**src/rtl/fft_to_ram_pkg.sv**
```systemverilog
// Shared layout definitions for the waterfall RAM, used by both the FFT write path and the display read path.
// Both sides must agree on how a frame slot maps to a bank and a base address.
package fft_to_ram_pkg;

  localparam int NO_BANKS       = 2;
  localparam int RAM_ADDR_WIDTH = 12;
  localparam int RAM_DATA_WIDTH = 4;
  localparam int IN_WIDTH       = 16;
  localparam int MAG_SHIFT      = 8;
  localparam int NO_FFTS        = 50;
  localparam int FFT_SIZE       = 256;

  localparam int FFT_IDX_WIDTH  = $clog2(NO_FFTS);
  localparam int BIN_WIDTH      = $clog2(FFT_SIZE / 2);
  localparam int CNT_WIDTH      = $clog2(FFT_SIZE);

  typedef enum logic [1:0] {
    ST_IDLE,
    ST_WRITE,
    ST_DROP,
    ST_COMMIT
  } state_t;

  // The slot MSB picks the bank, so slots 0..31 go to bank 0 and 32..49 go to bank 1.
  function automatic logic [NO_BANKS-1:0] bank_select(input logic [FFT_IDX_WIDTH-1:0] slot);
    bank_select = '0;
    for (int b = 0; b < NO_BANKS; b++) begin
      if (int'(slot >> (FFT_IDX_WIDTH - 1)) == b) bank_select[b] = 1'b1;
    end
  endfunction

  // The remaining slot bits select a 128-entry row block inside the bank.
  function automatic logic [RAM_ADDR_WIDTH-1:0] slot_base(input logic [FFT_IDX_WIDTH-1:0] slot);
    slot_base = RAM_ADDR_WIDTH'(slot) << BIN_WIDTH;
  endfunction

endpackage

```
**src/rtl/fft_to_ram_mag_quantise.sv**
```systemverilog
// Combinational magnitude quantiser: drop the low bits, then saturate to the stored width.
module mag_quantise #(
  parameter int IN_WIDTH  = 16,
  parameter int OUT_WIDTH = 4,
  parameter int SHIFT     = 8
) (
  input  logic [IN_WIDTH-1:0]  mag,
  output logic [OUT_WIDTH-1:0] q
);

  logic [IN_WIDTH-1:0] shifted;

  assign shifted = mag >> SHIFT;
  assign q = (shifted > IN_WIDTH'((1 << OUT_WIDTH) - 1)) ? '1 : shifted[OUT_WIDTH-1:0];

endmodule

```
**src/rtl/fft_to_ram.sv**
```systemverilog
// Streams FFT magnitude frames into the banked waterfall RAM and owns the circular frame pointer.
// Only bins 0..FFT_SIZE/2-1 are stored; a frame is committed only when s_last lands on the final bin.
module fft_to_ram
  import fft_to_ram_pkg::*;
(
  input  logic                      clk,
  input  logic                      rst_n,
  input  logic                      s_valid,
  output logic                      s_ready,
  input  logic [IN_WIDTH-1:0]       s_data,
  input  logic                      s_last,
  output logic [NO_BANKS-1:0]       wr_bank_select,
  output logic [RAM_ADDR_WIDTH-1:0] wr_address,
  output logic [RAM_DATA_WIDTH-1:0] wr_data,
  output logic [FFT_IDX_WIDTH-1:0]  oldest_fft_idx,
  output logic                      frame_done,
  output logic                      frame_err
);

  state_t                    state;
  logic [CNT_WIDTH-1:0]      bin_cnt;
  logic [FFT_IDX_WIDTH-1:0]  wr_idx;
  logic [RAM_DATA_WIDTH-1:0] q;
  logic                      accept;
  logic                      lower_half;
  logic                      last_bin;
  logic                      storing;

  mag_quantise #(
    .IN_WIDTH (IN_WIDTH),
    .OUT_WIDTH(RAM_DATA_WIDTH),
    .SHIFT    (MAG_SHIFT)
  ) u_quant (
    .mag(s_data),
    .q  (q)
  );

  assign s_ready        = (state != ST_COMMIT);
  assign accept         = s_valid & s_ready;
  assign lower_half     = (bin_cnt < CNT_WIDTH'(FFT_SIZE / 2));
  assign last_bin       = (bin_cnt == CNT_WIDTH'(FFT_SIZE - 1));
  assign storing        = (state == ST_IDLE) || (state == ST_WRITE);
  // The write slot is always the oldest slot: it is overwritten by the frame in progress.
  assign oldest_fft_idx = wr_idx;

  // NOTE: all state here uses non-blocking assignments so every register samples pre-edge values.
  always_ff @(posedge clk or negedge rst_n) begin
    if (!rst_n) begin
      state          <= ST_IDLE;
      bin_cnt        <= '0;
      wr_idx         <= '0;
      wr_bank_select <= '0;
      wr_address     <= '0;
      wr_data        <= '0;
      frame_done     <= 1'b0;
      frame_err      <= 1'b0;
    end else begin
      wr_bank_select <= '0;
      frame_done     <= 1'b0;
      frame_err      <= 1'b0;

      if (accept && storing && lower_half) begin
        wr_bank_select <= bank_select(wr_idx);
        wr_address     <= slot_base(wr_idx) | RAM_ADDR_WIDTH'(bin_cnt[BIN_WIDTH-1:0]);
        wr_data        <= q;
      end

      case (state)
        ST_IDLE: begin
          if (accept) begin
            if (s_last) begin
              frame_err <= 1'b1;
            end else begin
              bin_cnt <= CNT_WIDTH'(1);
              state   <= ST_WRITE;
            end
          end
        end
        ST_WRITE: begin
          if (accept) begin
            if (s_last) begin
              bin_cnt <= '0;
              if (last_bin) begin
                state <= ST_COMMIT;
              end else begin
                frame_err <= 1'b1;
                state     <= ST_IDLE;
              end
            end else if (last_bin) begin
              // Overlong frame: swallow the rest up to its s_last without writing.
              frame_err <= 1'b1;
              bin_cnt   <= '0;
              state     <= ST_DROP;
            end else begin
              bin_cnt <= bin_cnt + CNT_WIDTH'(1);
            end
          end
        end
        ST_DROP: begin
          if (accept && s_last) state <= ST_IDLE;
        end
        ST_COMMIT: begin
          wr_idx     <= (wr_idx == FFT_IDX_WIDTH'(NO_FFTS - 1)) ? '0 : wr_idx + FFT_IDX_WIDTH'(1);
          frame_done <= 1'b1;
          state      <= ST_IDLE;
        end
        default: state <= ST_IDLE;
      endcase
    end
  end

endmodule

```
**config.mk**
```make
export PLATFORM = ihp-sg13g2
export DESIGN_NAME = fft_to_ram
export DESIGN_NICKNAME = d
export VERILOG_FILES = /design/src/rtl/fft_to_ram_pkg.sv /design/src/rtl/fft_to_ram_mag_quantise.sv /design/src/rtl/fft_to_ram.sv
export SDC_FILE = /design/constraint.sdc
export NUM_CORES = 1
export LEC_CHECK = 0
export BUFFER_PORTS_ARGS = -buffer_cell sg13g2_buf_4
export CAP_MARGIN = 20
export CORE_MARGIN = 17
export CORE_UTILIZATION = 45
export CTS_CLUSTER_DIAMETER = 30
export DETAILED_ROUTE_END_ITERATION = 12
export MAX_ROUTING_LAYER = Metal4
export PLACE_DENSITY = 0.68
export SYNTH_ARGS = -nofsm -noshare
export SYNTH_HDL_FRONTEND = slang
export SYNTH_SLANG_ARGS = --single-unit
```
**constraint.sdc**
```tcl
create_clock -name clk -period 1.43 [get_ports clk]
set_clock_uncertainty 0.1 [all_clocks]
set_input_delay 0.0715 -clock clk [delete_from_list [all_inputs] [get_ports clk]]
set_output_delay 0.0715 -clock clk [all_outputs]
set_load 0.01 [all_outputs]
```
==> reports/summary.txt, run 1 <==
Total gr overflow: 0
Post-synthesis cell count: 150
Post-route ant nets: 0
Boundary Pins: 47
Largest net degree at the start of global routing: 9
Netlist Area Pre-Place: 0.00297 mm²
Outcome: finished clean
Die H: 115 µm
Via density: 6.10
CTS Buf Count: 9
I/O Buffers: 38
GRT Resource Usage Total: 0.0824
Pwr/cell area: 554 mW/mm²
Slew @ Worst Pin: 0.370 ns
Dominant synthesized flop cell: dfrbpq_1
Top Layer Used: Metal4
Tmin final: 1.29 ns
CP startpoint kind: primary input
Clock Path Buffers: 2
Max-fanout violation count: 0
Synthesized flop and latch total: 36
Hold Vio Cnt, Final: 0
# nets final: 233
Hold EP: wr_data[3]$_DFFE_PN0P_
Maxcap violations: 0
ANT cells: 0
Post-synthesis sequential area ratio: 0.594
Vias in the first global route: 1328
Fmax: 776 MHz
Worst Setup Slack, final: 0.142 ns
Drt first pass iters: 4
Clock-pin slew on the worst setup and hold paths: 0.04 ns
Layout area overhead: 28.4%
Pins Over Slew Limit: 0
CTS tree: built
Hpwl dp: 4050 µm
WL Metal3: 2390 µm
Final WL: 5340 µm
Initial antenna violation count: 0
CP Class: primary input to flip-flop
DR DRC count: 0
# setup viols final: 0
Reg2Reg Depth: 5
Clock H-tree levels: 3
Hold wc startpoint: s_data[12]
Crit-path max FO: 8
Relative slew margins: 0.852
Worst r2r src: state[1]$_DFFE_PN0P_
Worst R2R Setup Slack: 0.18 ns
Syn_area_per_cell: 19.8 µm²
Die area: 0.0133 mm²
Share of post-route cells with drive strength above 1: 0.247
Maximum VDD drop: 2.60 mV
Vias: 1311
Clock Latency Late Sink: 0.22 ns
YS warnings: 1
Initial DRC count: 119
Die Wd: 115 µm
CTS resizes: 0
Routed wire per std cell: 24.8 µm
Setup WS pre-CTS: 0.188 ns
HP Class: primary input to flip-flop
R2r endpoint: wr_data[2]$_DFFE_PN0P_
Sequential standard cell area: 0.00176 mm²
Data arrival time of the worst path: 1.28 ns
Hold Path Depth: 4
CP endpoint kind: flip-flop
Synth unique cells: 28
Fillers: 302
RSZ-0062 raised after global routing: no
Metal2 Wirelength: 2760 µm
WL Metal4: 184 µm
Setup TNS: 0 ns
Leakage Power: 171 nW
Critical Path RT: 1.43 ns
N_taps: 0
Core ar.: 0.00610 mm²
Multi-input gate area: 0.00109 mm²
Syn Nets: 170
Root buffer cell: buf_4
CTS Sinks: 36
Core Rows: 20
Routability-driven placement congestion ratio: 0.558
Starting density of the core: 0.487
Period Utilization, post-route: 0.901
First-pass GRT wire length: 8580 µm
-- timing repair --
item                                   in CTS  in global routing
setup buffers                               0                  0
hold buffers                                7                  0
endpoints found under the hold margin      10                  0
-- placed cells by master, fill, tap and decap left out, types with 4 or more instances in the layout --
| cell | netlist | layout |
|---|---|---|
| a21oi_1 | 10 | 10 |
| nand3_1 | 7 | 7 |
| xnor2_1 | 4 | 4 |
| nor2_1 | 4 | 4 |
| mux2_1 | 14 | 14 |
| o21ai_1 | 18 | 18 |
| buf_4 | 1 | 47 |
| buf_1 | 0 | 10 |
| dfrbpq_1 | 36 | 36 |
| nor3_1 | 8 | 8 |
| inv_1 | 7 | 11 |
| dlygate4sd3_1 | 0 | 7 |
| nand2_1 | 14 | 14 |
-- critical path: stages --
cell	delay (ns)
dlygate4sd3_1	0.35
buf_4	0.10
nand2b_1	0.17
nor2_2	0.18
buf_1	0.22
buf_1	0.13
o21ai_1	0.07
-- logic make-up (layout without fill, tap and decap cells) --
kind of cell,count (synthesis),count (layout),share of synthesized area
compound gates,30,30,0.0948
xor+xnor,4,4,0.0196
buf+inv,13,78,0.0385
flops,36,36,0.594
mux,14,14,0.0856
simple gates,53,53,0.167
-- metal layers --
layer,vias up,GRT usage
Metal1,685,-
Metal2,591,0.153
Metal3,35,0.0905
Metal4,0,0.00110
Metal5,-,-
-- Yosys cell counts (2+ instances only) --
cell      count  area share
nor3_1        8       0.024
a21oi_1      10       0.031
inv_1         7       0.013
or4_1         2      0.0098
and4_1        3       0.015
dfrbpq_1     36        0.59
nand3_1       7       0.021
mux2_1       14       0.086
and2_1        3      0.0092
xnor2_1       4       0.020
o21ai_1      18       0.055
nand2_1      14       0.034
buf_2         3      0.0092
nor2_1        4      0.0098
nor2b_1       3      0.0092
nand4_1       2      0.0073
-- flip-flops by register name (all words and copies together), names as in the netlist --
name	count
wr_data	4
frame_done	1
frame_err	1
wr_address	12
state	2
bin_cnt	8
oldest_fft_idx	6
wr_bank_select	2
-- cell type report --
class	count	share of cell area
clock inverter	4	0.00571
multi-input combinational	101	0.286
timing repair buffer	57	0.199
sequential	36	0.463
clock buffer	9	0.0343
inverter	8	0.0129
-- stage by stage --
step / hold WS [ns] / power, W / util / instances / area [µm²]
6_report: 0.0907 / 0.00211 / 0.625 / 215 / 3810
3_3_place_gp: 0.177 / 0.00165 / 0.581 / 195 / 3540
2_1_floorplan: 0.0685 / 0.00155 / - / 150 / 2970
5_1_grt: 0.107 / 0.00219 / 0.625 / 215 / 3810
3_5_place_dp: 0.183 / 0.00166 / 0.581 / 195 / 3540
4_1_cts: 0.0856 / 0.00213 / 0.625 / 215 / 3810
-- power by group --
group	switching (W)	internal (W)	total (W)
combinational	0.0000788	0.000102	0.000181
sequential	0.0000397	0.00143	0.00147
clock	0.000224	0.000239	0.000462
-- worst max path at each step --
stage	from	to	slack, ns	depth (start not counted)
after detailed placement	state[1]$_DFFE_PN0P_	wr_data[2]$_DFFE_PN0P_	0.19	5
after global routing	s_valid	wr_data[1]$_DFFE_PN0P_	0.07	7
after global placement	state[1]$_DFFE_PN0P_	wr_address[7]$_DFFE_PN0P_	0.25	4
after floorplan	bin_cnt[0]$_DFFE_PN0P_	bin_cnt[6]$_DFFE_PN0P_	0.42	4
final	s_valid	wr_data[2]$_DFFE_PN0P_	0.14	7
after CTS	s_valid	wr_data[2]$_DFFE_PN0P_	0.16	7
Power figures use the tool's default switching activity.
==> run 2: changes to the inputs <==
- CORE_MARGIN: 17 -> default
- CTS_CLUSTER_DIAMETER: 30 -> default
==> run 2 against run 1 <==
  * Total power increased by 0.33%
  * Non-clock buffer count increased by 1
  * Core utilization decreased by 2.9 points
  * Largest power group unchanged
  * Cell count increased by 0.47%
  * Highest routed layer unchanged
==> reports/summary.txt, run 2 (synthesized netlist as in run 1, its figures left out) <==
Outcome: finished clean (unchanged)
CP endpoint kind: flip-flop (unchanged)
Most numerous cell on the critical path: buf_2 (was buf_1)
Worst Setup Slack, final: 0.147 ns (was 0.142 ns)
CP Class: primary input to flip-flop (unchanged)
Worst R2R Setup Slack: 0.18 ns (about the same)
Core Rows: 21 (was 20)
Routed wire per std cell: 24.8 µm (about the same)
Initial DRC count: 66 (was 119)
# setup viols final: 0 (unchanged)
Fillers: 334 (was 302)
# nets final: 234 (was 233)
Setup bufs post-CTS: 0 (unchanged)
Largest Register: wr_address (unchanged)
Post-route ant nets: 0 (unchanged)
I/O Buffers: 38 (unchanged)
Layout area overhead: 28.7% (was 28.4%)
Clock-pin slew on the worst setup and hold paths: 0.04 ns (about the same)
N_taps: 0 (unchanged)
Maxcap violations: 0 (unchanged)
P_int: 0.00177 W (about the same)
Share of post-route cells with drive strength above 1: 0.245 (was 0.247)
ANT cells: 0 (unchanged)
CTS tree: built (unchanged)
Switching power: 0.000349 W (was 0.000342 W)
Clock Latency Late Sink: 0.22 ns (about the same)
Reg2Reg Depth: 5 (unchanged)
DR DRC count: 0 (unchanged)
Die H: 116 µm (was 115 µm)
Routability-driven placement congestion ratio: 0.661 (was 0.558)
Sequential share of power: 0.694 (was 0.696)
Slew @ Worst Pin: 0.361 ns (was 0.370 ns)
CP Capture Point: wr_address[5]$_DFFE_PN0P_ (was wr_data[2]$_DFFE_PN0P_)
Largest net degree at the start of global routing: 9 (unchanged)
Hold slack: 0.113 ns (was 0.0907 ns)
Die Wd: 116 µm (was 115 µm)
HP Class: primary input to flip-flop (unchanged)
R2r endpoint: wr_address[5]$_DFFE_PN0P_ (was wr_data[2]$_DFFE_PN0P_)
First-pass GRT wire length: 8930 µm (was 8580 µm)
Final WL: 5370 µm (was 5340 µm)
Via density: 5.88 (was 6.10)
Gate power share: 0.087 (was 0.085)
Slowest-stage cell, CP: dlygate4sd3_1 (unchanged)
WL Metal3: 2320 µm (was 2390 µm)
GRT Resource Usage Total: 0.0843 (was 0.0824)
Commonest non-fill, non-tap cell in the layout: buf_4 (unchanged)
Clk pwr share: 0.219 (about the same)
CTS Sinks: 36 (unchanged)
Setup TNS: 0 ns (unchanged)
Placed Cells: 196 (was 195)
CTS Buf Count: 9 (unchanged)
Hpwl dp: 4050 µm (about the same)
Relative slew margins: 0.856 (was 0.852)
Vias in the first global route: 1348 (was 1328)
Max reg flops: 12 (unchanged)
Crit-path max FO: 8 (unchanged)
Maximum VDD drop: 3.28 mV (was 2.60 mV)
Sw frac: 0.164 (was 0.162)
Clock H-tree levels: 3 (unchanged)
Vias: 1271 (was 1311)
Post-Layout Cell Count: 216 (was 215)
CP startpoint kind: primary input (unchanged)
Data arrival time of the worst path: 1.28 ns (about the same)
Hold Vio Cnt, Final: 0 (unchanged)
Commonest cells after routing, fill and taps aside: 47 x buf_4, 36 x dfrbpq_1, 18 x o21ai_1 (unchanged)
Setup WS pre-CTS: 0.0987 ns (was 0.188 ns)
Total gr overflow: 0 (unchanged)
Period Utilization, post-route: 0.897 (was 0.901)
Drt first pass iters: 6 (was 4)
Starting density of the core: 0.463 (was 0.487)
Max-fanout violation count: 0 (unchanged)
Root buffer cell: buf_4 (unchanged)
Core ar.: 0.00640 mm² (was 0.00610 mm²)
Metal2 Wirelength: 3010 µm (was 2760 µm)
Pins Over Slew Limit: 0 (unchanged)
Worst setup startpoint: s_valid (unchanged)
Boundary Pins: 47 (unchanged)
Pwr/cell area: 555 mW/mm² (was 554 mW/mm²)
Leakage Power: 186 nW (was 171 nW)
Worst r2r src: state[1]$_DFFE_PN0P_ (unchanged)
Tmin final: 1.28 ns (was 1.29 ns)
Fmax: 779 MHz (was 776 MHz)
WL Metal4: 29 µm (was 184 µm)
Die area: 0.0135 mm² (was 0.0133 mm²)
Overall power: 0.00212 W (was 0.00211 W)
Initial antenna violation count: 0 (unchanged)
Clock Path Buffers: 2 (unchanged)
RSZ-0062 raised after global routing: no (unchanged)
Critical Path RT: 1.43 ns (about the same)
Crit path cell chain: dlygate4sd3_1, buf_4, nand2b_1, nor2_2, buf_2, buf_2, mux2_1 (was dlygate4sd3_1, buf_4, nand2b_1, nor2_2, buf_1, buf_1, o21ai_1)
Max incr delay on CP: 0.35 ns (about the same)
==> run 2: power by group through the flow <==
stage | Sequential, W | Combinational, W | Clock (W)
after global placement | 0.00148 | 0.000168 | 0
final | 0.00147 | 0.000185 | 0.000464
after detailed placement | 0.00148 | 0.000173 | 0
after global routing | 0.00148 | 0.000204 | 0.000527
after CTS | 0.00147 | 0.000187 | 0.000481
after floorplan | 0.00148 | 0.0000725 | 0
==> run 2: how the worst min path moves through the flow <==
| stage | depth (start not counted) | end | from | slack [ns] |
|---|---|---|---|---|
| 2_1_floorplan | 0 | bin_cnt[0]$_DFFE_PN0P_ | rst_n | 0.07 |
| 3_3_place_gp | 1 | bin_cnt[1]$_DFFE_PN0P_ | rst_n | 0.19 |
| 3_5_place_dp | 1 | bin_cnt[1]$_DFFE_PN0P_ | rst_n | 0.19 |
| 4_1_cts | 4 | wr_data[2]$_DFFE_PN0P_ | s_data[12] | 0.09 |
| 5_1_grt | 4 | wr_data[2]$_DFFE_PN0P_ | s_data[12] | 0.10 |
| 6_report | 4 | wr_data[2]$_DFFE_PN0P_ | s_data[12] | 0.11 |
==> run 2: timing repair <==
item	4_1_cts	5_1_grt
endpoints found under the hold margin	9	0
hold buffers	7	0
resized for setup	0	1
endpoints found under the setup margin	0	3
==> run 2: routing by layer <==
layer / track usage / vias up / share of wire
Metal1: - / 688 / -
Metal2: 0.160 / 567 / 0.56
Metal3: 0.0908 / 16 / 0.43
Metal4: 0 / 0 / 0.0054
Metal5: - / - / 0
==> run 2: layout make-up <==
| class | count | area (µm²) | area share |
|---|---|---|---|
| flip-flops and latches | 36 | 1760 | 0.462 |
| multi-input cells | 101 | 1090 | 0.285 |
| repair buffers | 58 | 764 | 0.200 |
| clock buffers | 9 | 131 | 0.0342 |
| inverters | 8 | 49.0 | 0.0128 |
| clock inverters | 4 | 21.8 | 0.00570 |
==> run 2: critical path: cells and delay by family <==
| kind | cells | cell delay [ns] |
|---|---|---|
| multiplexers | 1 | 0.19 |
| AND/OR/NAND/NOR | 2 | 0.28 |
| buffers and inverters | 4 | 0.74 |
==> run 2: stage by stage <==
step	util	area (µm²)
CTS	0.596	3820
global placement	0.553	3540
detailed placement	0.554	3550
floorplan	-	2970
global route	0.596	3820
finish	0.596	3820
==> run 3: changes to the inputs <==
- HOLD_SLACK_MARGIN: default -> 0.08
- TNS_END_PERCENT: default -> 20
- clock period: 1.43 -> 1.6 ns (I/O delays scaled with it)
==> run 3 against run 2 <==
  * Combinational power fell by 11%
  * Sequential share of layout area about the same
  * Critical path depth rose by 1
  * Sequential cell count unchanged
  * Die area did not move
  * Clock power down 11%
  * Wire length up 1.3%
  * Global-route usage is essentially flat
  * Design area about the same
  * Hold slack improved by 0.0095 ns
  * Largest cell class unchanged
  * Highest routed layer unchanged
==> reports/summary.txt, run 3 (synthesized netlist as in run 1, its figures left out) <==
CTS Sinks: 36 (unchanged)
Routed wire per std cell: 25.2 µm (was 24.8 µm)
Leakage Power: 189 nW (was 186 nW)
Largest net degree at the start of global routing: 9 (unchanged)
Core ar.: 0.00640 mm² (unchanged)
Drt first pass iters: 4 (was 6)
CP endpoint kind: flip-flop (unchanged)
Max reg flops: 12 (unchanged)
I/O Buffers: 38 (unchanged)
RSZ-0062 raised after global routing: no (unchanged)
Clock Path Buffers: 2 (unchanged)
Fmax: 724 MHz
Starting density of the core: 0.463 (unchanged)
N_taps: 0 (unchanged)
# nets final: 234 (unchanged)
CTS resizes: 0 (unchanged)
Boundary Pins: 47 (unchanged)
GRT Resource Usage Total: 0.0839 (was 0.0843)
Placed Cells: 196 (unchanged)
Outcome: finished clean (unchanged)
Core Rows: 21 (unchanged)
Crit-path max FO: 8 (unchanged)
Initial antenna violation count: 0 (unchanged)
Data arrival time of the worst path: 1.37 ns (was 1.28 ns)
Relative slew margins: 0.845 (was 0.856)
Commonest non-fill, non-tap cell in the layout: buf_4 (unchanged)
Vias in the first global route: 1355 (was 1348)
Setup TNS: 0 ns (unchanged)
Clock-pin slew on the worst setup and hold paths: 0.04 ns (about the same)
CTS tree: built (unchanged)
Hpwl dp: 4080 µm (was 4050 µm)
Post-route ant nets: 0 (unchanged)
Largest Register: wr_address (unchanged)
Pwr/cell area: 496 mW/mm² (was 555 mW/mm²)
Max-fanout violation count: 0 (unchanged)
Commonest cells after routing, fill and taps aside: 47 x buf_4, 36 x dfrbpq_1, 18 x o21ai_1 (unchanged)
Root buffer cell: buf_4 (unchanged)
Vias: 1317 (was 1271)
Maximum VDD drop: 2.31 mV (was 3.28 mV)
Routability-driven placement congestion ratio: 0.661 (about the same)
Total gr overflow: 0 (unchanged)
Clock Latency Late Sink: 0.22 ns (about the same)
Die H: 116 µm (unchanged)
Share of post-route cells with drive strength above 1: 0.241 (was 0.245)
Layout area overhead: 28.6% (was 28.7%)
Clock H-tree levels: 3 (unchanged)
Critical Path RT: 1.59 ns (was 1.43 ns)
CP startpoint kind: primary input (unchanged)
Tmin final: 1.38 ns
Initial DRC count: 109 (was 66)
Slew @ Worst Pin: 0.389 ns (was 0.361 ns)
Period Utilization, post-route: 0.864
DR DRC count: 0 (unchanged)
Die area: 0.0135 mm² (unchanged)
Via density: 6.10 (was 5.88)
Hold Vio Cnt, Final: 0 (unchanged)
# setup viols final: 0 (unchanged)
Pins Over Slew Limit: 0 (unchanged)
First-pass GRT wire length: 8960 µm (was 8930 µm)
Post-Layout Cell Count: 216 (unchanged)
CP Class: primary input to flip-flop (unchanged)
CTS Buf Count: 9 (unchanged)
Die Wd: 116 µm (unchanged)
ANT cells: 0 (unchanged)
Final WL: 5440 µm (was 5370 µm)
HP Class: primary input to flip-flop (unchanged)
Maxcap violations: 0 (unchanged)
run 3: metrics by stage:
step / utilization / area, µm² / hold slack, ns / worst slack (ns) / power, W
2_1_floorplan: - / 2970 / 0.0770 / 0.589 / 0.00139
3_3_place_gp: 0.554 / 3550 / 0.182 / 0.334 / 0.00147
3_5_place_dp: 0.554 / 3550 / 0.184 / 0.274 / 0.00148
4_1_cts: 0.596 / 3820 / 0.107 / 0.224 / 0.00192
5_1_grt: 0.596 / 3820 / 0.119 / 0.143 / 0.00198
6_report: 0.596 / 3820 / 0.122 / 0.218 / 0.00189
run 3: routing by layer:
metal / share of wire / GRT usage / wire (µm)
Metal5: 0 / - / 0
Metal4: 0.021 / 0 / 112
Metal3: 0.42 / 0.0876 / 2290
Metal2: 0.56 / 0.163 / 3030
run 3: power by group:
part / total, W / internal (W) / switching, W
clock: 0.000415 / 0.000213 / 0.000202
combinational: 0.000165 / 0.0000911 / 0.0000738
sequential: 0.00131 / 0.00128 / 0.0000353
total: 0.00189 / 0.00158 / 0.000311
run 3: worst max-delay path, stage by stage:
cell and delay (ns):
dlygate4sd3_1 0.35, buf_4 0.10, nand2b_1 0.15, nor2_2 0.24, buf_2 0.20, buf_1 0.14, o21ai_1 0.07, o21ai_1 0.05
run 3: repair_timing:
action | in CTS | in global routing
endpoints found under the hold margin | 15 | 0
hold buffers | 7 | 0
setup buffers | 0 | 0
run 3: path summary, 6_finish.rpt:
kind                                              from                            end  slack [ns]  depth (start not counted)
max in group asynchronous                        rst_n  oldest_fft_idx[2]$_DFFE_PN0P_        0.66                          4
worst min-delay path                        s_data[12]         wr_data[0]$_DFFE_PN0P_        0.12                          4
worst max register to register    state[1]$_DFFE_PN0P_         wr_data[1]$_DFFE_PN0P_        0.26                          6
worst min register to register  wr_data[3]$_DFFE_PN0P_         wr_data[3]$_DFFE_PN0P_        0.21                          2
worst max-delay path                           s_valid         wr_data[1]$_DFFE_PN0P_        0.22                          8
min in group asynchronous                        rst_n         bin_cnt[0]$_DFFE_PN0P_        0.32                          2
run 3: layout make-up:
type,count,area [µm²]
Fill cell,324,2590
Sequential cell,36,1760
Multi-Input combinational cell,101,1090
Timing Repair Buffer,58,762
Clock buffer,9,131
Inverter,8,49.0
Clock inverter,4,21.8
